[src/rtl/inst_fetch_if.sv]
// Fetch-stage bundle: instruction-memory request/grant/response, redirect input,
// and the decoded-instruction valid/ready output toward the decoder.
interface inst_fetch_if;
  logic        imem_req;
  logic [31:0] imem_addr;
  logic        imem_gnt;
  logic        imem_rvalid;
  logic [31:0] imem_rdata;
  logic        redirect;
  logic [31:0] redirect_pc;
  logic        inst_valid;
  logic        inst_ready;
  logic [31:0] inst;
  logic [31:0] inst_pc;
  logic [6:0]  op;
  logic [2:0]  funct3;
  logic [6:0]  funct7;

  modport master (
    output imem_req, imem_addr, inst_valid, inst, inst_pc, op, funct3, funct7,
    input  imem_gnt, imem_rvalid, imem_rdata, redirect, redirect_pc, inst_ready
  );

  modport slave (
    input  imem_req, imem_addr, inst_valid, inst, inst_pc, op, funct3, funct7,
    output imem_gnt, imem_rvalid, imem_rdata, redirect, redirect_pc, inst_ready
  );
endinterface

[src/rtl/inst_fetch.sv]
// Instruction fetch: word requests to imem, 2-entry {pc,word} buffer, redirect flush.
// Latency grant->inst_valid is 2 cycles (no bypass); fetch stalls once in-flight + buffered reaches 2.
module inst_fetch #(
  parameter logic [31:0] RESET_PC = 32'h0000_0000
) (
  input  logic         clk,
  input  logic         rst_n,
  inst_fetch_if.master bus
);

  typedef struct packed {
    logic [31:0] pc;
    logic [31:0] word;
  } entry_t;

  logic [31:0] fetch_pc;
  logic [1:0]  inflight;
  logic [1:0]  discard;
  logic [31:0] pcq [2];
  logic        pcq_wr;
  logic        pcq_rd;
  entry_t      fifo [2];
  logic        fifo_head;
  logic [1:0]  fifo_cnt;

  logic        valid_int;
  logic        pop;
  logic [2:0]  occ;
  logic        req;
  logic        grant;
  logic        resp;
  logic        keep;
  logic [31:0] redirect_tgt;
  entry_t      head;

  assign valid_int    = (fifo_cnt != 2'd0) && !bus.redirect;
  assign pop          = valid_int && bus.inst_ready;
  // Pop frees a slot combinationally so a 1-cycle memory can sustain one word per cycle.
  assign occ          = {1'b0, inflight} + {1'b0, fifo_cnt} - {2'b00, pop};
  assign req          = rst_n && !bus.redirect && (occ < 3'd2);
  assign grant        = req && bus.imem_gnt;
  // A response with nothing outstanding is a protocol error and is ignored.
  assign resp         = bus.imem_rvalid && (inflight != 2'd0);
  assign keep         = resp && (discard == 2'd0) && !bus.redirect;
  assign redirect_tgt = bus.redirect_pc & ~32'h3;
  assign head         = fifo[fifo_head];

  always_ff @(posedge clk or negedge rst_n) begin
    if (!rst_n) begin
      fetch_pc  <= RESET_PC;
      inflight  <= 2'd0;
      discard   <= 2'd0;
      pcq[0]    <= '0;
      pcq[1]    <= '0;
      pcq_wr    <= 1'b0;
      pcq_rd    <= 1'b0;
      fifo[0]   <= '0;
      fifo[1]   <= '0;
      fifo_head <= 1'b0;
      fifo_cnt  <= 2'd0;
    end else begin
      if (grant) begin
        pcq[pcq_wr] <= fetch_pc;
        pcq_wr      <= ~pcq_wr;
      end
      if (resp) begin
        pcq_rd <= ~pcq_rd;
      end
      inflight <= inflight + {1'b0, grant} - {1'b0, resp};

      if (bus.redirect) begin
        // Everything still outstanding after this cycle belongs to the old stream.
        fetch_pc <= redirect_tgt;
        fifo_cnt <= 2'd0;
        discard  <= inflight - {1'b0, resp};
      end else begin
        if (grant) begin
          fetch_pc <= fetch_pc + 32'd4;
        end
        if (resp && (discard != 2'd0)) begin
          discard <= discard - 2'd1;
        end
        if (keep) begin
          fifo[fifo_head ^ fifo_cnt[0]] <= '{pc: pcq[pcq_rd], word: bus.imem_rdata};
        end
        if (pop) begin
          fifo_head <= ~fifo_head;
        end
        fifo_cnt <= fifo_cnt + {1'b0, keep} - {1'b0, pop};
      end
    end
  end

  assign bus.imem_req   = req;
  assign bus.imem_addr  = fetch_pc;
  assign bus.inst_valid = valid_int;
  assign bus.inst       = valid_int ? head.word : 32'h0000_0013;
  assign bus.inst_pc    = valid_int ? head.pc : 32'h0000_0000;
  assign bus.op         = bus.inst[6:0];
  assign bus.funct3     = bus.inst[14:12];
  assign bus.funct7     = bus.inst[31:25];

endmodule

[src/flat_wrapper.sv]
// flat-port wrapper written by rule: the top's interface ports become plain ports
module inst_fetch_flat 
#(
  parameter logic [31:0] RESET_PC = 32'h0000_0000
)
  (clk, rst_n, bus_imem_req, bus_imem_addr, bus_inst_valid, bus_inst, bus_inst_pc, bus_op, bus_funct3, bus_funct7, bus_imem_gnt, bus_imem_rvalid, bus_imem_rdata, bus_redirect, bus_redirect_pc, bus_inst_ready);
  inst_fetch_if bus_i ();
  input  logic clk;
  input  logic rst_n;
  output wire logic [$bits(bus_i.imem_req)-1:0] bus_imem_req;
  output wire logic [$bits(bus_i.imem_addr)-1:0] bus_imem_addr;
  output wire logic [$bits(bus_i.inst_valid)-1:0] bus_inst_valid;
  output wire logic [$bits(bus_i.inst)-1:0] bus_inst;
  output wire logic [$bits(bus_i.inst_pc)-1:0] bus_inst_pc;
  output wire logic [$bits(bus_i.op)-1:0] bus_op;
  output wire logic [$bits(bus_i.funct3)-1:0] bus_funct3;
  output wire logic [$bits(bus_i.funct7)-1:0] bus_funct7;
  input wire logic [$bits(bus_i.imem_gnt)-1:0] bus_imem_gnt;
  input wire logic [$bits(bus_i.imem_rvalid)-1:0] bus_imem_rvalid;
  input wire logic [$bits(bus_i.imem_rdata)-1:0] bus_imem_rdata;
  input wire logic [$bits(bus_i.redirect)-1:0] bus_redirect;
  input wire logic [$bits(bus_i.redirect_pc)-1:0] bus_redirect_pc;
  input wire logic [$bits(bus_i.inst_ready)-1:0] bus_inst_ready;
  assign bus_imem_req = bus_i.imem_req;
  assign bus_imem_addr = bus_i.imem_addr;
  assign bus_inst_valid = bus_i.inst_valid;
  assign bus_inst = bus_i.inst;
  assign bus_inst_pc = bus_i.inst_pc;
  assign bus_op = bus_i.op;
  assign bus_funct3 = bus_i.funct3;
  assign bus_funct7 = bus_i.funct7;
  assign bus_i.imem_gnt = bus_imem_gnt;
  assign bus_i.imem_rvalid = bus_imem_rvalid;
  assign bus_i.imem_rdata = bus_imem_rdata;
  assign bus_i.redirect = bus_redirect;
  assign bus_i.redirect_pc = bus_redirect_pc;
  assign bus_i.inst_ready = bus_inst_ready;
  inst_fetch #(.RESET_PC(RESET_PC)) u_core (.clk(clk), .rst_n(rst_n), .bus(bus_i));
endmodule
[config.mk]
export PLATFORM = ihp-sg13g2
export DESIGN_NAME = inst_fetch_flat
export DESIGN_NICKNAME = d
export VERILOG_FILES = /design/src/rtl/inst_fetch_if.sv /design/src/rtl/inst_fetch.sv /design/src/flat_wrapper.sv
export SDC_FILE = /design/constraint.sdc
export NUM_CORES = 1
export LEC_CHECK = 0
export ABC_CLOCK_PERIOD_IN_PS = 1450
export BUFFER_PORTS_ARGS = -buffer_cell sg13g2_buf_2
export CAP_MARGIN = 0
export CORE_MARGIN = 20
export CORE_UTILIZATION = 57
export CTS_CLUSTER_DIAMETER = 50
export CTS_CLUSTER_SIZE = 6
export DETAILED_ROUTE_END_ITERATION = 8
export PLACE_DENSITY_LB_ADDON = 0.08
export SLEW_MARGIN = 20
export SYNTH_ARGS = -nofsm -noshare
export SYNTH_HDL_FRONTEND = slang
export SYNTH_SLANG_ARGS = --single-unit
export TNS_END_PERCENT = 1
[constraint.sdc]
create_clock -name clk -period 1.45 [get_ports clk]
set_input_delay 0 -clock clk [delete_from_list [all_inputs] [get_ports clk]]
set_output_delay 0 -clock clk [all_outputs]
set_load 0.01 [all_outputs]
==> results of run 1 <==
cells by family (layout without fill, tap and decap cells):
kind of cell	count (synthesis)	in the layout	synth area share, %
xor gates and xnor gates	14	14	1.034
buffers and inverters	116	485	5.842
other	1	4	0.03692
AOI/OAI and AO/OA	128	128	6.125
and+or+nand+nor	252	252	11.26
DFF	223	223	55.57
muxes	218	218	20.14
flip-flops by register name, summed over array words and instances (netlist names):
register              count
u_core.pcq_rd             1
u_core.discard            2
u_core.inflight           2
u_core.fifo_cnt           2
u_core.fifo_head          1
u_core.fifo             124
u_core.pcq               60
u_core.pcq_wr             1
u_core.bus.imem_addr     30
worst paths after layout:
kind | endpoint | start | cells after the start | slack, ps
setup / recovery | u_core.bus.imem_addr[16] | u_core.inflight[0] | 7 | 80
hold / removal | u_core.bus.imem_addr[7] | bus_redirect | 4 | 100
setup reg to reg | u_core.bus.imem_addr[16] | u_core.inflight[0] | 7 | 80
hold reg to reg | u_core.fifo[115] | u_core.fifo[115] | 1 | 310
max in group asynchronous | u_core.fifo[21] | rst_n | 5 | 590
min in group asynchronous | u_core.fifo[50] | rst_n | 2 | 140
worst max-delay path, stage by stage, from the launching register on:
cell,delay [ps]
dfrbpq_2,190
o21ai_1,150
nand4_1,210
buf_2,170
nor4_1,230
buf_1,130
mux2_1,150
nand2_1,30
power by group through the flow:
stage | registers [mW] | logic, mW | clock network [mW]
global placement | 12.7 | 3.95 | 0
global route | 12.9 | 4.62 | 6.72
floorplan | 12.5 | 3.14 | 0
finish | 12.7 | 4.16 | 6.44
detailed placement | 12.8 | 4.01 | 0
CTS | 12.7 | 4.16 | 6.49
final cells by class:
class	count	area (um^2)
tie cells	4	29.03
flip-flops and latches	223	10930
multi-input cells	612	7611
clock buffers	50	2050
clock inverters	6	36.29
repair buffers	409	4173
fillers	1357	8676
inverters	20	108.9
synth_stat cells:
cell type / instances
or4_1: 1
buf_4: 16
inv_1: 20
tielo: 1
nor4_1: 10
nand2_1: 34
nand3_1: 14
a22oi_1: 17
a21o_1: 2
and4_1: 8
or2_2: 1
mux2_1: 216
dfrbpq_1: 223
and4_2: 1
mux2_2: 2
a221oi_1: 1
nand2b_1: 8
nor2_1: 79
o21ai_1: 32
buf_1: 59
xnor2_1: 12
or2_1: 3
nand4_1: 6
nor2b_1: 68
nand2_2: 1
nor4_2: 2
a21oi_1: 76
buf_8: 13
and2_1: 4
nand3b_1: 3
xor2_1: 2
nor3_1: 7
and3_1: 2
buf_2: 8
metrics by stage:
stage	TNS, ps	hold WS [ps]	instance area [um^2]
after global placement	0	170.9	21710
final	0	98.97	24940
after floorplan	0	73.82	19680
after CTS	0	60.53	24880
after global routing	-252.3	91.71	24940
after detailed placement	-752.9	172.5	21720
repair_timing:
item                                    4_1_cts  5_1_grt
hold endpoints to repair                     97        0
pin swaps                                     0        4
endpoints found under the setup margin       19      122
resized for setup                             5       22
hold buffers                                 65        0
layer usage:
metal | global-route usage [%] | up-vias | part of all wire [%]
Metal5 | 0 | - | 0
Metal3 | 15.38 | 99 | 46
Metal2 | 23.22 | 3450 | 53
Metal4 | 0.01718 | 0 | 1.2
Metal1 | - | 4202 | -
==> run metrics, run 1 <==
Sequential Power Share=between 50 and 60%; post-synth top area share=between 50% and 60%; routed vias=7751; largest net degree at the start of global routing=9; Rows=48; clock share of power=approximately 28%; commonest non-fill, non-tap cell in the layout=dfrbpq_1; combinational group share of total power=17.9%; worst setup margin=approximately 77 ps; Final Power=23.29 mW; data arrival time of the worst path=~1600 ps; # Post-CTS Setup Buffers=0; cts bufs inserted=48; total grt overflow=0; Hold Crit Class=in -> reg; top cells by area, synth=dfrbpq_1, mux2_1, a21oi_1; Routed WL per cell=27.83 um; Die Area=50950 um^2; most frequent cells in the layout=dfrbpq_1, mux2_1, buf_2, buf_1, nor2_1; H-tree levels=3; Layout area overhead=26.85%; antenna diode count=0; area leader, netlist=dfrbpq_1; final core occ=between 70% and 80%; DRT iter0 DRCs=300; antenna violations before repair=0; Metal3 WL=between 15 and 20 mm; synthesized flop and latch total=223; GRT Resource Usage Total=9.444%; port buffer count=178; first-pass detailed-route iteration total=4; share of post-route cells with drive strength above 1=22.36%; Slew headroom=88.09%; number of distinct library cells after synthesis=34; sequential area share after synthesis=55.57%; Final HPWL DP=~28 mm; Peak VDD IR=about 12 mV; syn_area_per_cell=20.65 um^2; initial core utilization=around three fifths; final period utilization=94.71%; Final Non-Filler Cells=1324; Clock Path Buffers=3; Net Switching=4.438 mW; type of destination of the critical path=register; critical path peak fanout=6; Die Wd=roughly 230 um; dpl cells=1203; post-synthesis instance area=19660 um^2; worst clock skew=6.683 ps; clk root buf=buf_8; Max Cap Viol=0; clock transition at the registers of the reported paths=20 ps; Req. time, crit path=1630 ps; Clock Latency Late Sink=300 ps; Place WS=-104.1 ps; Metal4 wire length=about 430 um; total routed wirelength=36.85 mm; Antenna Nets Post-Route=0; number of global-route vias before repair=8380; first-pass GRT wire length=57.17 mm; status=completed; Final Max Tran Viols=0; GPL Wtd Cong=0.5601; Max Clk Rate=728.1 MHz; max-fanout violation count=0; Core Area=between 30000 and 40000 um^2; number of vias per cell=5.854; Critical Path Start Type=register; DRC viols=0; worst-margin pin slew=298.7 ps; Top Ports=roughly 190; CTS tree=done; Cells after Synth=roughly 950; Int Power=18.85 mW; Sw Ratio=19.05%; yosys warns=1; Metal2 wire length=19.50 mm; Setup CP Type=reg -> reg; RSZ-0062 raised after global routing=yes; die height=between 200 and 250 um; leakage power=762.3 nW; final hold violations=0; TAP cells=0; CTS Sinks=223; Pwr Density=between 900 and 1000 nW/um^2; Tmin final=1373 ps; final setup vio count=0; # nets final=around 1400
(Power assumes the default switching activity.)
==> run 2, diff against run 1 <==
==> constraint.sdc (replaced) <==
create_clock -name clk -period 1.45 [get_ports clk]
set_input_delay 0 -clock clk [delete_from_list [all_inputs] [get_ports clk]]
set_output_delay 0 -clock clk [all_outputs]
set_load 0.02 [all_outputs]
==> run 2 against run 1 <==
Cell area grew 0.39%. Clock skew is essentially flat. First-iteration DRC count grew 5.3%. Sequential cell count is the same. Maximum frequency shrank 1.9%. Via count shrank 0.34%. Combinational power grew 1%. Hold slack gained 12 ps. Die area is the same. Largest cell class unchanged. Largest power group unchanged.
==> run metrics, run 2 (synthesis results as in run 1) <==
Pwr Density=928.1 nW/um^2 (was 933.9 nW/um^2); Routed WL per cell=27.32 um (was 27.83 um); Antenna Nets Post-Route=0 (unchanged); GRT Resource Usage Total=9.300% (was 9.444%); Int Power=18.80 mW (was 18.85 mW); Clock Path Buffers=3 (unchanged); worst-case reg-to-reg path depth=8 (was 7); Net Switching=4.437 mW (was 4.438 mW); Final Max Tran Viols=0 (unchanged); H-tree levels=3 (unchanged); Rows=48 (unchanged); Top reg by flops=u_core.fifo (unchanged); Critical Path Start Type=register (unchanged); leakage power=761.2 nW (was 762.3 nW); clk root buf=buf_8 (unchanged); RSZ-0062 raised after global routing=yes (unchanged); Top Ports=185 (unchanged); share of post-route cells with drive strength above 1=22.20% (was 22.36%); number of global-route vias before repair=8379 (was 8380); Clock Latency Late Sink=300 ps (about the same); type of destination of the critical path=register (unchanged); most frequent cells in the layout=dfrbpq_1, mux2_1, buf_2, buf_1, nor2_1 (unchanged); first-pass GRT wire length=56.30 mm (was 57.17 mm); final setup vio count=0 (unchanged); fill count=1327 (was 1357); TAP cells=0 (unchanged); Final Non-Filler Cells=1329 (was 1324); routed vias=7725 (was 7751); DRC viols=0 (unchanged); Max Clk Rate=714.6 MHz (was 728.1 MHz); clock share of power=27.4% (was 27.6%); DRT iter0 DRCs=316 (was 300); max reg flops=124 (unchanged); Max Cap Viol=0 (unchanged); worst clock skew=6.957 ps (was 6.683 ps); Req. time, crit path=1630 ps (about the same); max-fanout violation count=0 (unchanged); first-pass detailed-route iteration total=4 (unchanged); final hold violations=0 (unchanged); Sequential Area=10930 um^2 (about the same); Final HPWL DP=27.68 mm (was 27.92 mm); worst-margin pin slew=282.2 ps (was 298.7 ps); area occupied by multi-input gates=7622 um^2 (was 7611 um^2); GPL Wtd Cong=0.5557 (was 0.5601); worst-case hold slack=110.7 ps (was 98.97 ps); Sequential Power Share=54.5% (about the same); total routed wirelength=36.31 mm (was 36.85 mm); Core Area=33620 um^2 (unchanged); Setup CP Type=reg -> reg (unchanged); CTS Sinks=223 (unchanged); Die Wd=225.7 um (unchanged); critical path peak fanout=8 (was 6); # nets final=1396 (was 1388); Slew headroom=88.75% (was 88.09%); number of vias per cell=5.813 (was 5.854); Tmin final=1399 ps (was 1373 ps); Peak VDD IR=10.45 mV (was 12.04 mV); Hold Crit Class=in -> async (was in -> reg); die height=225.7 um (unchanged); commonest non-fill, non-tap cell in the layout=dfrbpq_1 (unchanged); Sw Ratio=19.09% (was 19.05%); CTS tree=done (unchanged); largest net degree at the start of global routing=9 (unchanged); port buffer count=178 (unchanged); combinational group share of total power=18.2% (was 17.9%); data arrival time of the worst path=1580 ps (was 1550 ps); clock transition at the registers of the reported paths=20 ps (about the same); status=completed (unchanged); final period utilization=96.51% (was 94.71%); cts bufs inserted=47 (was 48); antenna diode count=0 (unchanged); total grt overflow=0 (unchanged); dpl cells=1210 (was 1203); initial core utilization=58.48% (unchanged); Layout area overhead=27.35% (was 26.85%); Die Area=50950 um^2 (unchanged); antenna violations before repair=0 (unchanged)
==> run 2: metal layers <==
| layer | share of wire [%] | routed length, um | up-vias | GRT usage (%) |
|---|---|---|---|---|
| Metal3 | 47 | 17010 | 77 | 15.54 |
| Metal2 | 52 | 19020 | 3446 | 22.33 |
| Metal4 | 0.76 | 276 | 0 | 0.04294 |
| Metal1 | - | - | 4202 | - |
| Metal5 | 0 | 0 | - | 0 |
==> run 2: power groups by stage <==
stage          registers (mW)  clock network, mW  logic (mW)
2_1_floorplan            12.5                  0        3.16
3_3_place_gp             12.7                  0        4.01
3_5_place_dp             12.7                  0        4.08
4_1_cts                  12.7               6.42        4.23
5_1_grt                  12.9               6.67        4.66
6_report                 12.7               6.36        4.22
==> run 2: what timing repair did <==
action / in CTS / in global routing
pin swaps: 0 / 4
setup buffers: 0 / 2
endpoints found under the hold margin: 97 / 0
gates resized for setup: 3 / 26
hold buffers: 65 / 0
setup endpoints to repair: 10 / 132
==> run 2: through the flow <==
step           setup TNS (ps)  util [%]  power [mW]  area (um^2)  setup slack (ps)
6_report                    0     74.48       23.24        25040             50.64
5_1_grt                -314.1     74.48       24.22        25040            -49.15
4_1_cts                     0     74.17       23.34        24940             4.051
3_5_place_dp                0     64.91       16.83        21820             18.39
3_3_place_gp                0     64.91       16.71        21820             66.20
2_1_floorplan               0         -       15.64        19680             120.2
==> run 2: area by class of cell <==
| type | count | area share, % |
|---|---|---|
| sequential | 223 | 43.64 |
| multi-input combinational | 612 | 30.44 |
| inverter | 20 | 0.4420 |
| timing repair buffer | 418 | 17.18 |
| clock inverter | 3 | 0.07971 |
| tie | 4 | 0.1159 |
| clock buffer | 49 | 8.094 |
==> run 2: path summary, 6_finish.rpt <==
check,startpoint,to,slack (ps)
setup / recovery,u_core.inflight[0],u_core.pcq[45],50
hold / removal,rst_n,u_core.fifo[124],110
setup reg to reg,u_core.inflight[0],u_core.pcq[45],50
hold reg to reg,u_core.discard[1],u_core.discard[1],310
max in group asynchronous,rst_n,u_core.pcq[58],570
min in group clk,bus_imem_gnt,u_core.inflight[0],140
==> run 2: critical path: stages (launching register included) <==
cell and delay, ps:
dfrbpq_1 190, o21ai_1 170, buf_1 120, and4_1 190, nand2_2 70, nor2_1 110
buf_8 120, buf_4 130, mux2_2 180
==> run 3, diff against run 2 <==
ABC_AREA = 1   (was default)
==> run 3 against run 2 <==
The flow now finishes with violations (setup timing). Synthesized cell count increased by 22%. Synthesized area decreased by 2.9%. Total power is 2.9% higher. Count of clock-buffer cells in the layout unchanged. Critical path depth grew 5. Sequential power is essentially flat. Non-clock buffer count rose by 37. Global-route usage grew 0.73 points.
==> run metrics, run 3 <==
# nets final=1641 (was 1396); post-synthesis instance area=19100 um^2 (was 19660 um^2); antenna diode count=0 (unchanged); number of global-route vias before repair=9248 (was 8379); GRT Resource Usage Total=10.03% (was 9.300%); Final Max Tran Viols=0 (unchanged); final period utilization=140.1% (was 96.51%); syn_area_per_cell=16.46 um^2 (was 20.65 um^2); commonest non-fill, non-tap cell in the layout=dfrbpq_1 (unchanged); type of destination of the critical path=register (unchanged); first-pass GRT wire length=59.39 mm (was 56.30 mm); synthesized flop and latch total=223 (unchanged); data arrival time of the worst path=2190 ps (was 1580 ps); clock transition at the registers of the reported paths=20 ps (about the same); Routed WL per cell=24.11 um (was 27.32 um); Die Area=49750 um^2 (was 50950 um^2); leakage power=682.3 nW (was 761.2 nW); Die Wd=223.0 um (was 225.7 um); Final HPWL DP=28.10 mm (was 27.68 mm); most frequent cells in the layout=dfrbpq_1, buf_2, nand2_1, o21ai_1, buf_1 (was dfrbpq_1, mux2_1, buf_2, buf_1, nor2_1); reg2reg setup slack=-580 ps (was 50 ps); H-tree levels=3 (unchanged); Setup CP Type=reg -> reg (unchanged); Req. time, crit path=1610 ps (was 1630 ps); critical path peak fanout=4 (was 8); port buffer count=178 (unchanged); top cells by area, synth=dfrbpq_1, o21ai_1, nand2_1 (was dfrbpq_1, mux2_1, a21oi_1); number of vias per cell=5.538 (was 5.813); number of distinct library cells after synthesis=26 (was 34); worst-case reg-to-reg path depth=13 (was 8); initial core utilization=58.78% (was 58.48%); final core occ=77.29% (was 74.48%); CTS tree=done (unchanged); Top Ports=185 (unchanged); first-pass detailed-route iteration total=4 (unchanged); clk root buf=buf_8 (unchanged); status=finished, violations left (was completed); total grt overflow=0 (unchanged); CTS Sinks=223 (unchanged); Clock Latency Late Sink=300 ps (about the same); Clock Path Buffers=3 (unchanged); worst setup margin=-580.9 ps (was 50.64 ps); count leader, synth=dfrbpq_1 (unchanged); r2r endpoint=u_core.bus.imem_addr[28] (was u_core.pcq[45]); share of post-route cells with drive strength above 1=20.57% (was 22.20%); main flop type after synthesis=dfrbpq_1 (unchanged); Cells after Synth=1160 (was 952); TAP cells=0 (unchanged); sequential area share after synthesis=57.20% (was 55.57%); Critical Path Start Type=register (unchanged); max reg flops=124 (unchanged); die height=223.0 um (was 225.7 um); RSZ-0062 raised after global routing=yes (unchanged); Rows=47 (was 48); Max Clk Rate=492.4 MHz (was 714.6 MHz); antenna violations before repair=0 (unchanged); GPL Wtd Cong=0.5576 (was 0.5557); Pwr Density=952.4 nW/um^2 (was 928.1 nW/um^2); post-synth top area share=57.20% (was 55.57%); yosys warns=1 (unchanged); top post-synthesis cells by count=dfrbpq_1, nand2_1, o21ai_1 (was dfrbpq_1, mux2_1, nor2_1); worst clock skew=8.970 ps (was 6.957 ps); final hold violations=0 (unchanged); failing checks=setup timing; DRT iter0 DRCs=310 (was 316); Tmin final=2031 ps (was 1399 ps); DRC viols=0 (unchanged); Top reg by flops=u_core.fifo (unchanged); CP Capture Point=u_core.bus.imem_addr[28] (was u_core.pcq[45]); placed cell areas=21890 um^2 (was 21820 um^2); Hold Crit Class=in -> reg (was in -> async); fin area=25110 um^2 (was 25040 um^2); Peak VDD IR=15.15 mV (was 10.45 mV); max-fanout violation count=0 (unchanged); total routed wirelength=37.98 mm (was 36.31 mm); Core Area=32490 um^2 (was 33620 um^2); launch point of the worst path=u_core.bus.imem_addr[3] (was u_core.inflight[0]); Slew headroom=90.40% (was 88.75%); Layout area overhead=31.49% (was 27.35%); Max Cap Viol=0 (unchanged); final setup vio count=90 (was 0); routed vias=8722 (was 7725); worst-margin pin slew=240.7 ps (was 282.2 ps); Antenna Nets Post-Route=0 (unchanged); cts bufs inserted=47 (unchanged); area leader, netlist=dfrbpq_1 (unchanged); largest net degree at the start of global routing=9 (unchanged); RR Startpoint=u_core.bus.imem_addr[3] (was u_core.inflight[0])
## run 3: repair_timing
item	4_1_cts	5_1_grt
endpoints found under the setup margin	151	169
setup buffers	0	1
pin swaps	1	3
resized for setup	13	35
hold buffers	63	0
hold endpoints to repair	95	0
## run 3: layer usage
metal   global-route usage [%]  wire [um]  vias up
Metal1                       -          -     4777
Metal2                   24.52      20250     3855
Metal3                   16.42      17380       90
Metal4                       0        343        0
Metal5                       0          0        -
## run 3: cell families (layout without fill, tap and decap cells)
group	Yosys count	in the layout	synth area share, %
XOR/XNOR	20	20	1.520
AND/OR/NAND/NOR	374	374	15.15
AO/OA/AOI/OAI	281	281	13.65
other	1	4	0.03800
buffers and inverters	201	613	6.736
multiplexers	60	60	5.700
flip-flops	223	223	57.20
## run 3: final cells by class
class                   count  area (um^2)
clock buffers              49         2027
clock inverters             4        23.59
fillers                  1301         7377
inverters                 105        584.2
multi-input cells         735         6918
flip-flops and latches    223        10930
tie cells                   4        29.03
repair buffers            455         4601
## run 3: worst min path at each step
stage,start,end,slack [ps],depth (start not counted)
CTS,bus_redirect,u_core.fifo_cnt[1],10,3
finish,bus_redirect,u_core.fifo_cnt[1],20,3
floorplan,rst_n,u_core.bus.imem_addr[10],100,0
global route,bus_redirect,u_core.fifo_cnt[1],10,3
global placement,bus_imem_rdata[27],u_core.fifo[27],190,3
detailed placement,bus_redirect_pc[13],u_core.bus.imem_addr[13],200,3
## run 3: power by group
group	internal (mW)	switching, mW
Combinational	2.29	2.67
Sequential	11.8	0.785
Clock	4.45	1.97
Total	18.5	5.43
## run 3: through the flow
stage / instances / hold WS, ps / setup TNS, ps / setup WS [ps] / total power [mW]
3_5_place_dp: 1458 / 195.7 / -27920 / -533.0 / 17.35
2_1_floorplan: 1163 / 97.01 / -62350 / -1006 / 15.67
3_3_place_gp: 1456 / 190.9 / -22450 / -488.5 / 17.16
6_report: 1575 / 24.13 / -15490 / -580.9 / 23.92
4_1_cts: 1574 / 13.23 / -19080 / -546.7 / 23.92
5_1_grt: 1575 / 12.95 / -28350 / -813.0 / 25.00
## run 3: critical path, cell delays in order, from the launching register on
cell      delay (ps)
dfrbpq_1         170
nand3_1          120
nor3_2           100
nand4_1          150
nor3_2           140
nand4_1          160
nor3_2           120
nand4_1          160
nor3_2           120
nand4_1          160
nor3_2           190
nand2_2          100
xnor2_1          110
o21ai_1          100
